===== src/rtl/seg_scan_decoder.sv =====
// seg_scan_decoder: recovers hex digits from a multiplexed, active-low
// 4-digit 7-segment bus by waiting for STABLE_CYCLES identical {an,display}
// samples before capturing the addressed digit.
// Optional feature: define SEG_ERRCNT_EN to build the saturating illegal-capture
// counter behind err_count. Without it err_count is tied to zero.
// Handshake: none. Inputs are plain level samples taken on every rising edge.
// All outputs are registered. frame_valid is a single-cycle pulse.
module seg_scan_decoder #(
  parameter int unsigned STABLE_CYCLES = 4
) (
  input  logic        clock,
  input  logic        reset,
  input  logic [6:0]  display,
  input  logic [3:0]  an,
  output logic [15:0] hex_out,
  output logic [3:0]  digit_ok,
  output logic [3:0]  digit_err,
  output logic        frame_valid,
  output logic [7:0]  err_count,
  output logic [1:0]  dbg_state
);

  typedef enum logic [1:0] {IDLE = 2'd0, TRACK = 2'd1, HELD = 2'd2} state_t;

  localparam logic [7:0] STABLE_C = 8'(STABLE_CYCLES);

  state_t      state_q, state_d;
  logic [7:0]  count_q, count_d;
  logic [10:0] prev_q, prev_d;
  logic [3:0]  mask_q, mask_d;
  logic [15:0] hex_q, hex_d;
  logic [3:0]  ok_q, ok_d;
  logic [3:0]  err_q, err_d;
  logic        frame_q, frame_d;

  logic        sel_ok;
  logic [1:0]  sel_idx;
  logic        glyph_legal;
  logic        glyph_blank;
  logic [3:0]  glyph_val;
  logic        capture;
  logic        illegal_cap;
  logic [3:0]  mask_set;

  // Selection: exactly one active-low digit strobe identifies the digit.
  always_comb begin
    sel_ok  = 1'b1;
    sel_idx = 2'd0;
    case (an)
      4'b1110: sel_idx = 2'd0;
      4'b1101: sel_idx = 2'd1;
      4'b1011: sel_idx = 2'd2;
      4'b0111: sel_idx = 2'd3;
      default: sel_ok  = 1'b0;
    endcase
  end

  // Glyph decode of the active-low segment pattern.
  always_comb begin
    glyph_legal = 1'b1;
    glyph_blank = 1'b0;
    glyph_val   = 4'h0;
    case (display)
      7'h40: glyph_val = 4'h0;
      7'h79: glyph_val = 4'h1;
      7'h24: glyph_val = 4'h2;
      7'h30: glyph_val = 4'h3;
      7'h19: glyph_val = 4'h4;
      7'h12: glyph_val = 4'h5;
      7'h02: glyph_val = 4'h6;
      7'h78: glyph_val = 4'h7;
      7'h00: glyph_val = 4'h8;
      7'h18: glyph_val = 4'h9;
      7'h08: glyph_val = 4'hA;
      7'h03: glyph_val = 4'hB;
      7'h46: glyph_val = 4'hC;
      7'h21: glyph_val = 4'hD;
      7'h06: glyph_val = 4'hE;
      7'h0E: glyph_val = 4'hF;
      7'h7F: begin
        glyph_legal = 1'b0;
        glyph_blank = 1'b1;
      end
      default: glyph_legal = 1'b0;
    endcase
  end

  // Stability tracker: a change of the sample always restarts the run, and
  // the capture fires exactly once, on the STABLE_CYCLES-th identical sample.
  always_comb begin
    state_d = state_q;
    count_d = count_q;
    prev_d  = {an, display};
    capture = 1'b0;
    case (state_q)
      IDLE: begin
        if (sel_ok) begin
          state_d = TRACK;
          count_d = 8'd1;
        end
      end
      TRACK, HELD: begin
        if ({an, display} == prev_q) begin
          if (state_q == TRACK) begin
            count_d = count_q + 8'd1;
            if (count_q + 8'd1 == STABLE_C) begin
              capture = 1'b1;
              state_d = HELD;
            end
          end
        end else if (sel_ok) begin
          state_d = TRACK;
          count_d = 8'd1;
        end else begin
          state_d = IDLE;
          count_d = 8'd0;
        end
      end
      default: begin
        state_d = IDLE;
        count_d = 8'd0;
      end
    endcase
  end

  // Capture effects on the per-digit outputs and the frame mask. The mask
  // sits at all-ones for one cycle; the following edge pulses frame_valid
  // and starts a fresh mask.
  always_comb begin
    hex_d       = hex_q;
    ok_d        = ok_q;
    err_d       = err_q;
    illegal_cap = 1'b0;
    mask_set    = 4'b0000;
    if (capture) begin
      if (glyph_legal) begin
        hex_d[{sel_idx, 2'b00} +: 4] = glyph_val;
        ok_d[sel_idx]  = 1'b1;
        err_d[sel_idx] = 1'b0;
        mask_set       = 4'b0001 << sel_idx;
      end else if (glyph_blank) begin
        ok_d[sel_idx]  = 1'b0;
        mask_set       = 4'b0001 << sel_idx;
      end else begin
        ok_d[sel_idx]  = 1'b0;
        err_d[sel_idx] = 1'b1;
        illegal_cap    = 1'b1;
      end
    end
    frame_d = (mask_q == 4'hF);
    mask_d  = ((mask_q == 4'hF) ? 4'h0 : mask_q) | mask_set;
  end

  // Single register bank for the FSM and every output.
  always_ff @(posedge clock) begin
    if (reset) begin
      state_q <= IDLE;
      count_q <= 8'd0;
      prev_q  <= 11'd0;
      mask_q  <= 4'd0;
      hex_q   <= 16'd0;
      ok_q    <= 4'd0;
      err_q   <= 4'd0;
      frame_q <= 1'b0;
    end else begin
      state_q <= state_d;
      count_q <= count_d;
      prev_q  <= prev_d;
      mask_q  <= mask_d;
      hex_q   <= hex_d;
      ok_q    <= ok_d;
      err_q   <= err_d;
      frame_q <= frame_d;
    end
  end

`ifdef SEG_ERRCNT_EN
  logic [7:0] err_cnt_q, err_cnt_d;

  // Saturating count of illegal captures.
  always_comb begin
    err_cnt_d = err_cnt_q;
    if (illegal_cap && (err_cnt_q != 8'hFF)) err_cnt_d = err_cnt_q + 8'd1;
  end

  // Counter register.
  always_ff @(posedge clock) begin
    if (reset) err_cnt_q <= 8'd0;
    else       err_cnt_q <= err_cnt_d;
  end

  assign err_count = err_cnt_q;
`else
  assign err_count = 8'h00;
`endif

  assign hex_out     = hex_q;
  assign digit_ok    = ok_q;
  assign digit_err   = err_q;
  assign frame_valid = frame_q;
  assign dbg_state   = state_q;

endmodule


===== config.mk =====
export PLATFORM = ihp-sg13g2
export DESIGN_NAME = seg_scan_decoder
export DESIGN_NICKNAME = d
export VERILOG_FILES = /design/src/rtl/seg_scan_decoder.sv
export SDC_FILE = /design/constraint.sdc
export NUM_CORES = 1
export LEC_CHECK = 0
export BUFFER_PORTS_ARGS = -buffer_cell sg13g2_buf_2
export CAP_MARGIN = 15
export CORE_MARGIN = 22
export CORE_UTILIZATION = 55
export CTS_BUF_LIST = sg13g2_buf_4
export CTS_CLUSTER_SIZE = 7
export DETAILED_ROUTE_END_ITERATION = 6
export PLACE_DENSITY = 0.77
export RECOVER_POWER = 50
export SLEW_MARGIN = 25
export SYNTH_ARGS = -nofsm -noshare
export SYNTH_HDL_FRONTEND = slang
export SYNTH_SLANG_ARGS = --single-unit

===== constraint.sdc =====
create_clock -name clock -period 2.52 [get_ports clock]
set_clock_uncertainty 0.05 [all_clocks]
set_input_delay 0.504 -clock clock [delete_from_list [all_inputs] [get_ports clock]]
set_output_delay 0.504 -clock clock [all_outputs]
set_load 0.05 [all_outputs]

* Yosys cells after proc, flatten, opt, wreduce, memory -nomap -nowiden
Index checks and enable logic that the tools add are counted.
Storage, ports and cells: register bits 50, input port bits 13, output and inout port bits 35, word-level logic and storage cells 90
Operators by class: add/sub/neg operators 2, $lt $le $gt $ge 2, eq/ne operators 29, shift-type cells 3, multiplexer cells 30, bitwise operators 6, reduce and logical (&&, ||, !) cells 10
Operators with widths (count):
- 4-bit case mux with 15 select lines | 1
- 7-bit == test, second input constant | 5
- 4-bit two-way mux | 7
- 8-bit two-way mux | 3
- 7-bit by 5-bit == test with 1-bit output, second input constant | 3
- 7-bit by 6-bit == test with 1-bit output, second input constant | 3
- 16-bit bitwise mux | 1
- 4-bit == test, second input constant | 4
- 8-bit case mux with 2 select lines | 1
- 16-bit OR reduction | 1
- 4-bit by 6-bit variable shift with 16-bit output, first input constant | 1
- 4-bit by 6-bit variable part select with 16-bit output | 1
- 7-bit by 2-bit == test with 1-bit output, second input constant | 2
- 7-bit by 4-bit == test with 1-bit output, second input constant | 2
- 4-bit OR | 3
- 11-bit == test | 1
- 1-bit two-way mux | 10
- 8-bit by 1-bit adder with 8-bit output, second input constant | 1
- 4-bit bitwise AND | 2
- 8-bit by 3-bit == test with 1-bit output, second input constant | 1
- 2-bit two-way mux | 4
- 7-bit by 3-bit == test with 1-bit output, second input constant | 1
- 7-bit zero test | 1
- 3-bit != test, second input constant | 2
- 18 further kinds | 21

* Longest topological paths before layout
Gate-level depths: netlist of the first run.
word-level depth 9, mapped depth 9

* Least setup slack after synthesis of the first run
OpenSTA, ideal clock, no wires.
path type in2reg, start point input an[2], end point register hex_q[13], in the netlist hex_out[13], library setup time 118 ps, data arrival time 1638 ps, required time 2352 ps, setup slack 714 ps, stages 9, path buffers 3, cell sequence buf_8 > xnor2_1 > nand4_1 > nor4_2 > nand3_1 > buf_2 > or2_1 > buf_4 > mux2_1
On the way: longest elaborated chain between the ends 5, elaborated cells between the ends (all ways) 12
RTL lines:
- start, declared | line 14 | input logic [3:0] an,
- 4-bit by 3-bit == test with 1-bit output or 4-bit == test (tied branches) | line 49 | case (an)
- 2-bit case mux with 3 select lines | line 49
- 4-bit negation with 6-bit output | line 137 | hex_d[{sel_idx, 2'b00} +: 4] = glyph_val;
- 4-bit by 6-bit variable part select with 16-bit output or 4-bit by 6-bit variable shift with 16-bit output (tied branches) | line 137
- 16-bit bitwise mux | line 137
- end signal, assigned | line 161 | hex_q <= 16'd0;
- end signal, assigned | line 170 | hex_q <= hex_d;
- end, declared | line 31 | logic [15:0] hex_q, hex_d;
Several ways; a longest one is shown, not always the timed one. A chain may end at the register's enable or synchronous reset.

* Worst setup path after layout of the first run
start point input display[3], end point register mask_q[0]
On the way: longest elaborated chain between the ends 6, elaborated cells between the ends (all ways) 27
RTL lines:
- start, declared | line 13 | input logic [6:0] display,
- 7-bit by 4-bit == test with 1-bit output (tied with other cells) | line 63 | case (display)
- 16-bit OR reduction (no source line) or 1-bit two-way mux (tied branches)
- 1-bit two-way mux or 4-bit two-way mux (tied branches) | line 63, 141
- 4-bit two-way mux | line 136 | if (glyph_legal) begin
- 4-bit two-way mux * | line 135 | if (capture) begin
- 4-bit OR * | line 151 | mask_d = ((mask_q == 4'hF) ? 4'h0 : mask_q) | mask_set;
- end signal, assigned | line 169 | mask_q <= mask_d;
- end, declared | line 30 | logic [3:0] mask_q, mask_d;
Every way passes the cells marked *; elsewhere a longest branch is shown, timed or not.

==> results.py, run 1 <==
metrics = {
    "run_status": {
        "outcome": "finished clean",
    },
    "synth": {
        "synth_ff_type": "dfrbpq_1",
        "avgSynthCellArea_um2": 15.45,
        "synth_cell_types": 31,
        "synth_compound_area_share_pct": 13.78,
        "ys_seq_elements": 50,
        "synth_comb_area_leader": "simple AND/OR/NAND/NOR gates",
        "yosys-top-cells-area": "dfrbpq_1 46%, nor2b_1 6.3%, o21ai_1 5.6%",
        "synth_sequential_area_ratio_pct": 46.08,
        "synthXorXnorAreaFrac_pct": 3.277,
        "synth-simple-area-share_pct": 26.35,
        "synth_mux_area_share_pct": 3.754,
        "synth_largest_area_cell": "dfrbpq_1",
        "yosysMostFrequentCell": "dfrbpq_1",
        "syn_area_um2": 5316,
        "yosysWarnings": 1,
        "synthCells": 344,
        "synthTopCellsByCount": "50 x dfrbpq_1, 37 x nor2b_1, 33 x o21ai_1",
        "synth_top_area_share_pct": 46.08,
    },
    "cts": {
        "clk_pin_slew_ns": 0.05,
        "cts_resized": 0,
        "cts_setup_buffers": 0,
        "cts_sinks": 50,
        "clk_path_buf_depth": 2,
        "clkLatencyLatePin_ns": 0.24,
        "cts_made_buffers": 9,
        "h-tree-depth": 3,
        "cts_hold_buf": 0,
        "cts-root-buf": "buf_4",
        "cts_tree": "done",
    },
    "die": {
        "n_tap_cell": 0,
        "die_area_um2": 20250,
        "io_pins": 48,
        "initial_core_util_pct": 57.45,
        "die_h_um": 142.3,
        "die_x_um": 142.3,
        "row_count": 25,
        "coreArea_um2": 9253,
    },
    "cells_and_area": {
        "insertedDiodeCount": 0,
        "multiInputGateArea_um2": 2507,
        "nNetsFinal": 456,
        "seqCellArea_um2": 2449,
        "fill_cells": 504,
        "syn_to_final_growth_pct": 14.37,
        "final_util_pct": 65.71,
        "drive_gt1_share_pct": 4.698,
    },
    "pwr": {
        "p_leak_nw": 216.7,
        "vdd.ir_drop.worst_v": 0.001949,
        "power_density_nw_per_um2": 249.4,
    },
    "global_route": {
        "grt_max_degree": 9,
        "grt_pass1_vias": 2598,
        "grt_first_pass_wirelength_um": 15800,
        "grt_usage_pct": 7.005,
        "antenna_found_initial": 0,
        "grt_overflow_total": 0,
    },
    "timing": {
        "worst_pin_slew_ns": 0.4531,
        "layout_min_cycle_time_ns": 1.948,
        "fin_crit_sh_pct": 77.30,
        "drv_fanout": 0,
        "finalHoldViolations": 0,
        "setup-tns-final_ns": 0,
        "slew_headroom_pct": 81.93,
        "setup_viol": 0,
        "rsz0062_at_grt": "no",
        "fmax_ghz": 0.5134,
        "drv_slew": 0,
    },
    "worst_setup_path": {
        "crit_arrival_ns": 2.02,
        "critPathKind": "in2reg",
        "start_kind": "input pin",
        "critPathRequiredTime_ns": 2.59,
        "worstPathMaxFanout": 8,
        "crit_path_end_kind": "flip-flop",
    },
    "placed_design": {
        "gp_congestion": 0.5145,
        "portBuffers": 39,
        "dpl.hpwl_um": 7835,
    },
    "drt": {
        "via_count": 2556,
        "routedWlPerCell_um": 21.87,
        "first_iter_violations": 180,
        "antenna_left": 0,
        "vias_per_cell": 5.718,
        "dr.pass1.iters": 4,
        "routed_wl_um": 9778,
        "route.detailed.drc": 0,
    },
    "flow_run": {
        "maxCapViolCount": 0,
    },
    "min_path": {
        "hold_path.class": "reg2reg",
    },
}
## per-stage QoR
| step | instance area [um^2] | worst slack, ns | total power [mW] | cells | hold WS, ns |
|---|---|---|---|---|---|
| final | 6080 | 0.5720 | 1.516 | 447 | 0.2576 |
| after global routing | 6080 | 0.4645 | 1.563 | 447 | 0.2768 |
| after CTS | 6131 | 0.6270 | 1.524 | 447 | 0.2564 |
| after detailed placement | 5968 | 0.3711 | 1.210 | 432 | 0.2417 |
| after global placement | 5968 | 0.3720 | 1.209 | 432 | 0.2409 |
| after floorplan | 5723 | 0.7140 | 1.189 | 400 | 0.2233 |
## registers in the layout, indices dropped and copies added, names as in the netlist
name / count
frame_valid: 1
mask_q: 4
dbg_state: 2
digit_ok: 4
count_q: 8
digit_err: 4
hex_out: 16
prev_q: 11
## report_power, final
| group | internal [mW] | switching, mW |
|---|---|---|
| clock network | 0.139 | 0.180 |
| logic | 0.0358 | 0.0763 |
| registers | 1.08 | 0.00520 |
| total | 1.25 | 0.261 |
## placed cells by master, fill, tap and decap left out
master	Yosys	final
a22oi_1	6	6
tiehi	1	50
nand4_1	9	9
a21oi_1	23	23
nor2_1	23	23
and3_1	3	3
buf_1	22	53
xnor2_1	12	12
nor3_1	7	7
nand3_1	11	11
or2_1	8	8
dfrbpq_1	50	50
nor2b_1	37	37
o21ai_1	33	33
or4_1	1	1
inv_1	10	16
nor4_2	1	1
or3_1	1	1
buf_4	2	9
and2_1	12	12
nand3b_1	7	7
nor4_1	3	3
a21o_1	8	8
tielo	1	8
buf_2	6	11
mux2_1	11	11
nand2_1	20	20
and4_1	2	2
a221oi_1	4	4
nand2b_1	8	8
## routing by layer
layer / vias to the layer above / wire length, um / global-route usage, %
Metal2: 1136 / 5214 / 18.82
Metal3: 68 / 4157 / 10.27
Metal4: 2 / 360 / 0
Metal5: - / 45 / 0
Metal1: 1350 / - / -
## logic make-up (layout without fill, tap and decap cells)
family | after synthesis | after routing
DFF | 50 | 50
muxes | 11 | 11
buffers and inverters | 42 | 89
xor gates and xnor gates | 12 | 12
AOI/OAI and AO/OA | 74 | 74
other | 2 | 58
and+or+nand+nor | 153 | 153
## worst paths after layout
kind	from	endpoint	slack [ns]	depth (start not counted)
setup / recovery	display[3]	mask_q[0]	0.57	10
hold / removal	mask_q[3]	mask_q[3]	0.26	2
setup reg to reg	count_q[2]	hex_out[9]	0.82	6
hold reg to reg	mask_q[3]	mask_q[3]	0.26	2
## worst max-delay path: stages
cell      delay (ns)
buf_1           0.09
buf_1           0.18
and2_1          0.14
nor2_1          0.05
a221oi_1        0.22
and4_1          0.29
buf_1           0.16
buf_1           0.19
a21o_1          0.15
a21oi_1         0.05
## final cells by class
| cell class | instances | share of cell area, % |
|---|---|---|
| Tie cell | 58 | 6.923 |
| Inverter | 10 | 0.8953 |
| Clock inverter | 6 | 0.5372 |
| Multi-Input combinational cell | 250 | 41.24 |
| Timing Repair Buffer | 64 | 7.968 |
| Sequential cell | 50 | 40.29 |
| Clock buffer | 9 | 2.149 |
(Power assumes the default switching activity.)
==> run 2: changes to the inputs <==
- CORE_UTILIZATION: 55 -> 53
- clock period: 2.52 -> 1.68 ns (I/O delays scaled with it)
==> results.py, run 2 (synthesis gave the netlist of run 1 again) <==
metrics = {
    "run_status": {
        "outcome": "finished clean",
    },
    "die": {
        "io_pins": 48,
        "row_count": 26,
        "die_h_um": 144.2,
        "coreArea_um2": 9812,
        "die_area_um2": 20780,
        "n_tap_cell": 0,
        "die_x_um": 144.2,
        "initial_core_util_pct": 54.18,
    },
    "cts": {
        "clk_pin_slew_ns": 0.05,
        "clk_path_buf_depth": 2,
        "cts_made_buffers": 9,
        "cts_sinks": 50,
        "clkLatencyLatePin_ns": 0.23,
        "cts_setup_buffers": 0,
        "cts-root-buf": "buf_4",
        "h-tree-depth": 3,
        "cts_tree": "done",
    },
    "global_route": {
        "antenna_found_initial": 0,
        "grt_first_pass_wirelength_um": 16060,
        "grt_overflow_total": 0,
        "grt_usage_pct": 6.596,
        "grt_pass1_vias": 2688,
        "grt_max_degree": 9,
    },
    "flow_run": {
        "maxCapViolCount": 0,
    },
    "worst_setup_path": {
        "cpLargestDelayFamily": "simple AND/OR/NAND/NOR gates",
        "start_kind": "input pin",
        "cpMostUsedCell": "or2_1",
        "critPathRequiredTime_ns": 1.75,
        "crit_arrival_ns": 1.59,
        "cp_cell_sequence": "buf_2, buf_1, or2_1, o21ai_1, a221oi_1, and4_1, or2_1, mux2_1",
        "cp_slowest_cell": "and4_1",
        "worstPathMaxFanout": 8,
        "critPathKind": "in2reg",
        "crit_path_end_kind": "flip-flop",
        "slowest_delay_ns": 0.25,
        "crit_buf_inv": 2,
    },
    "drt": {
        "via_count": 2673,
        "vias_per_cell": 5.433,
        "first_iter_violations": 178,
        "dr.pass1.iters": 4,
        "route.metal4.wl_um": 360,
        "dr_wl_metal3_um": 4032,
        "route.detailed.drc": 0,
        "routedWlPerCell_um": 20.15,
        "wl_metal2_um": 5522,
        "routed_wl_um": 9915,
        "antenna_left": 0,
    },
    "timing": {
        "drv_fanout": 0,
        "worst_pin_slew_ns": 0.2712,
        "slew_headroom_pct": 89.18,
        "finalHoldViolations": 0,
        "layout_min_cycle_time_ns": 1.521,
        "setup_viol": 0,
        "drv_slew": 0,
        "fmax_ghz": 0.6576,
        "holdWs_ns": 0.2501,
        "fin_crit_sh_pct": 90.52,
        "rsz0062_at_grt": "no",
    },
    "cells_and_area": {
        "final_common_cell": "buf_1",
        "final_util_pct": 65.61,
        "insertedDiodeCount": 0,
        "fill_cells": 551,
        "drive_gt1_share_pct": 6.504,
        "largest_register_ffs": 16,
        "seqCellArea_um2": 2449,
        "final_cell_count_no_fill": 492,
        "nNetsFinal": 501,
        "mostFrequentLayoutCells": "88 x buf_1, 50 x dfrbpq_1, 50 x tiehi",
        "syn_to_final_growth_pct": 21.09,
        "multiInputGateArea_um2": 2515,
        "design_area_um2": 6437,
    },
    "pwr": {
        "power_mw": 2.284,
        "power_density_nw_per_um2": 354.9,
        "vdd.ir_drop.worst_v": 0.004017,
        "p_leak_nw": 226.5,
    },
    "placed_design": {
        "gp_congestion": 0.4927,
        "dpl.hpwl_um": 8060,
        "portBuffers": 39,
        "place_area_um2": 6316,
        "dp.cells": 477,
    },
    "min_path": {
        "hold_path.class": "reg2reg",
    },
}
run 2: power breakdown:
group          total (mW)  switching, mW  internal (mW)
logic               0.185          0.119         0.0656
clock network       0.472          0.263          0.208
registers            1.63        0.00763           1.62
total                2.28          0.390           1.89
run 2: worst register-to-register path, delay by kind of cell (launching register included):
kind / cells / stage delay, ns
XOR/XNOR: 1 / 0.10
AND/OR/NAND/NOR: 3 / 0.38
flip-flops: 1 / 0.19
AO/OA/AOI/OAI: 2 / 0.13
buffers and inverters: 4 / 0.50
run 2: final timing paths:
kind | start | endpoint | slack [ns] | cells after the start
setup / recovery | display[3] | hex_out[10] | 0.16 | 8
hold / removal | mask_q[3] | mask_q[3] | 0.25 | 2
setup reg to reg | prev_q[6] | count_q[4] | 0.20 | 10
hold reg to reg | mask_q[3] | mask_q[3] | 0.25 | 2
run 2: cell type report:
type / count / share of cell area (%)
clock inverters: 6 / 0.5073
inverters: 10 / 0.8455
repair buffers: 109 / 12.97
multi-input cells: 250 / 39.06
flip-flops and latches: 50 / 38.05
clock buffers: 9 / 2.029
tie cells: 58 / 6.539
run 2: what timing repair did:
item	in CTS	in global routing
hold buffers	0	0
endpoints found under the setup margin	0	19
resized for setup	0	1
run 2: layer usage:
metal	global-route usage, %	part of all wire [%]
Metal2	17.90	56
Metal3	9.530	41
Metal4	0	3.6
Metal5	0	0
run 2: per-stage QoR:
stage,setup slack (ns),TNS (ns)
after floorplan,0.04203,0
after global placement,-0.04837,-0.1275
after detailed placement,-0.05934,-0.3813
after CTS,0.08458,0
after global routing,0.008371,0
final,0.1592,0
==> run 3: changes to the inputs <==
- CORE_UTILIZATION: 53 -> 45
- PLACE_DENSITY: 0.77 -> 0.67
- SLEW_MARGIN: 25 -> default
==> results.py, run 3 (synthesis gave the netlist of run 1 again) <==
metrics = {
    "cts": {
        "clk_path_buf_depth": 2,
        "cts_sinks": 50,
        "cts_hold_buf": 0,
        "cts_tree": "done",
        "clkLatencyLatePin_ns": 0.24,
        "clk_pin_slew_ns": 0.05,
        "cts-root-buf": "buf_4",
        "cts_made_buffers": 9,
        "h-tree-depth": 3,
        "cts_setup_buffers": 0,
    },
    "worst_setup_path": {
        "regToRegStartpoint": "prev_q[9]",
        "critPathKind": "in2reg",
        "start_kind": "input pin",
        "crit_arrival_ns": 1.64,
        "critPathRequiredTime_ns": 1.74,
        "worstRegToRegCells": 8,
        "endpoint": "hex_out[7]",
        "ff2ff_setup_slack_ns": 0.16,
        "crit_path_end_kind": "flip-flop",
        "worstPathMaxFanout": 8,
        "r2r-end": "count_q[6]",
        "critPathLaunch": "display[3]",
    },
    "cells_and_area": {
        "mostFrequentLayoutCells": "94 x buf_1, 50 x dfrbpq_1, 50 x tiehi",
        "multiInputGateArea_um2": 2509,
        "fill_cells": 719,
        "seqCellArea_um2": 2449,
        "largest_register_ffs": 16,
        "insertedDiodeCount": 0,
        "nNetsFinal": 498,
        "drive_gt1_share_pct": 4.703,
        "final_common_cell": "buf_1",
        "final_util_pct": 55.69,
        "syn_to_final_growth_pct": 20.27,
    },
    "die": {
        "coreArea_um2": 11480,
        "die_x_um": 152.7,
        "row_count": 28,
        "n_tap_cell": 0,
        "die_area_um2": 23310,
        "io_pins": 48,
        "die_h_um": 152.7,
        "initial_core_util_pct": 46.30,
    },
    "timing": {
        "drv_slew": 0,
        "setup_viol": 0,
        "setup-tns-final_ns": 0,
        "finalHoldViolations": 0,
        "layout_min_cycle_time_ns": 1.577,
        "fmax_ghz": 0.6340,
        "fin_crit_sh_pct": 93.88,
        "slew_headroom_pct": 90.48,
        "rsz0062_at_grt": "no",
        "drv_fanout": 0,
        "worst_pin_slew_ns": 0.2388,
    },
    "pwr": {
        "power_mw": 2.286,
        "vdd.ir_drop.worst_v": 0.005049,
        "power_density_nw_per_um2": 357.5,
        "p_leak_nw": 328.8,
    },
    "run_status": {
        "outcome": "finished clean",
    },
    "global_route": {
        "grt_first_pass_wirelength_um": 16130,
        "grt_overflow_total": 0,
        "antenna_found_initial": 0,
        "grt_pass1_vias": 2610,
        "grt_usage_pct": 6.082,
        "grt_max_degree": 9,
    },
    "placed_design": {
        "gp_congestion": 0.5011,
        "dpl.hpwl_um": 8138,
        "portBuffers": 39,
    },
    "drt": {
        "routed_wl_um": 10150,
        "dr.pass1.iters": 4,
        "vias_per_cell": 5.292,
        "via_count": 2588,
        "routedWlPerCell_um": 20.76,
        "first_iter_violations": 130,
        "antenna_left": 0,
        "route.detailed.drc": 0,
    },
    "min_path": {
        "hold_path.class": "reg2reg",
    },
    "flow_run": {
        "maxCapViolCount": 0,
    },
}
-- run 3: changes by cell type in the layout (fill, tap and decap cells not counted), sizes merged --
cell  change
buf       -3
-- run 3: how the worst min path moves through the flow --
stage | startpoint | endpoint | slack [ns] | cells past startpoint
2_1_floorplan | mask_q[3] | mask_q[3] | 0.22 | 2
3_3_place_gp | digit_ok[0] | digit_ok[0] | 0.23 | 2
3_5_place_dp | mask_q[3] | mask_q[3] | 0.24 | 2
4_1_cts | reset | prev_q[5] | 0.22 | 2
5_1_grt | digit_ok[0] | digit_ok[0] | 0.26 | 2
6_report | mask_q[3] | mask_q[3] | 0.25 | 2
-- run 3: metrics by stage --
stage	cell area (um^2)	std cells	worst slack, ns	hold WS, ns
2_1_floorplan	5723	400	0.04203	0.2233
3_3_place_gp	6292	474	-0.1027	0.2325
3_5_place_dp	6292	474	-0.1473	0.2379
4_1_cts	6456	489	0.1047	0.2238
5_1_grt	6394	489	0.005419	0.2648
6_report	6394	489	0.1027	0.2454
-- run 3: critical path, cell delays in order --
cell and delay [ns]:
buf_2 0.06, buf_1 0.15, buf_1 0.14, nor2b_1 0.07, and4_1 0.11, a221oi_1 0.12, and4_1 0.26, buf_1 0.17
o21ai_1 0.11, o21ai_1 0.09
-- run 3: what timing repair did --
action / 4_1_cts / 5_1_grt
endpoints found under the setup margin: 0 / 3
endpoints found under the hold margin: 0 / 0
resized for setup: 0 / 1
-- run 3: power breakdown --
group          switching (mW)  total [mW]  internal [mW]
logic                   0.121       0.184         0.0629
clock network           0.267       0.476          0.208
registers             0.00528        1.63           1.62
total                   0.394        2.29           1.89
-- run 3: final cells by class --
cell class,instances,share of cell area (%)
Clock buffer,9,2.043
Clock inverter,6,0.5108
Inverter,10,0.8513
Multi-Input combinational cell,250,39.25
Sequential cell,50,38.31
Tie cell,58,6.583
Timing Repair Buffer,106,12.46
-- run 3: per-layer routing --
| layer | vias up | routed length, um | track usage (%) |
|---|---|---|---|
| Metal5 | - | 0 | 0 |
| Metal4 | 0 | 352 | 0 |
| Metal3 | 52 | 4413 | 9.378 |
| Metal2 | 1104 | 5385 | 15.71 |
| Metal1 | 1432 | - | - |
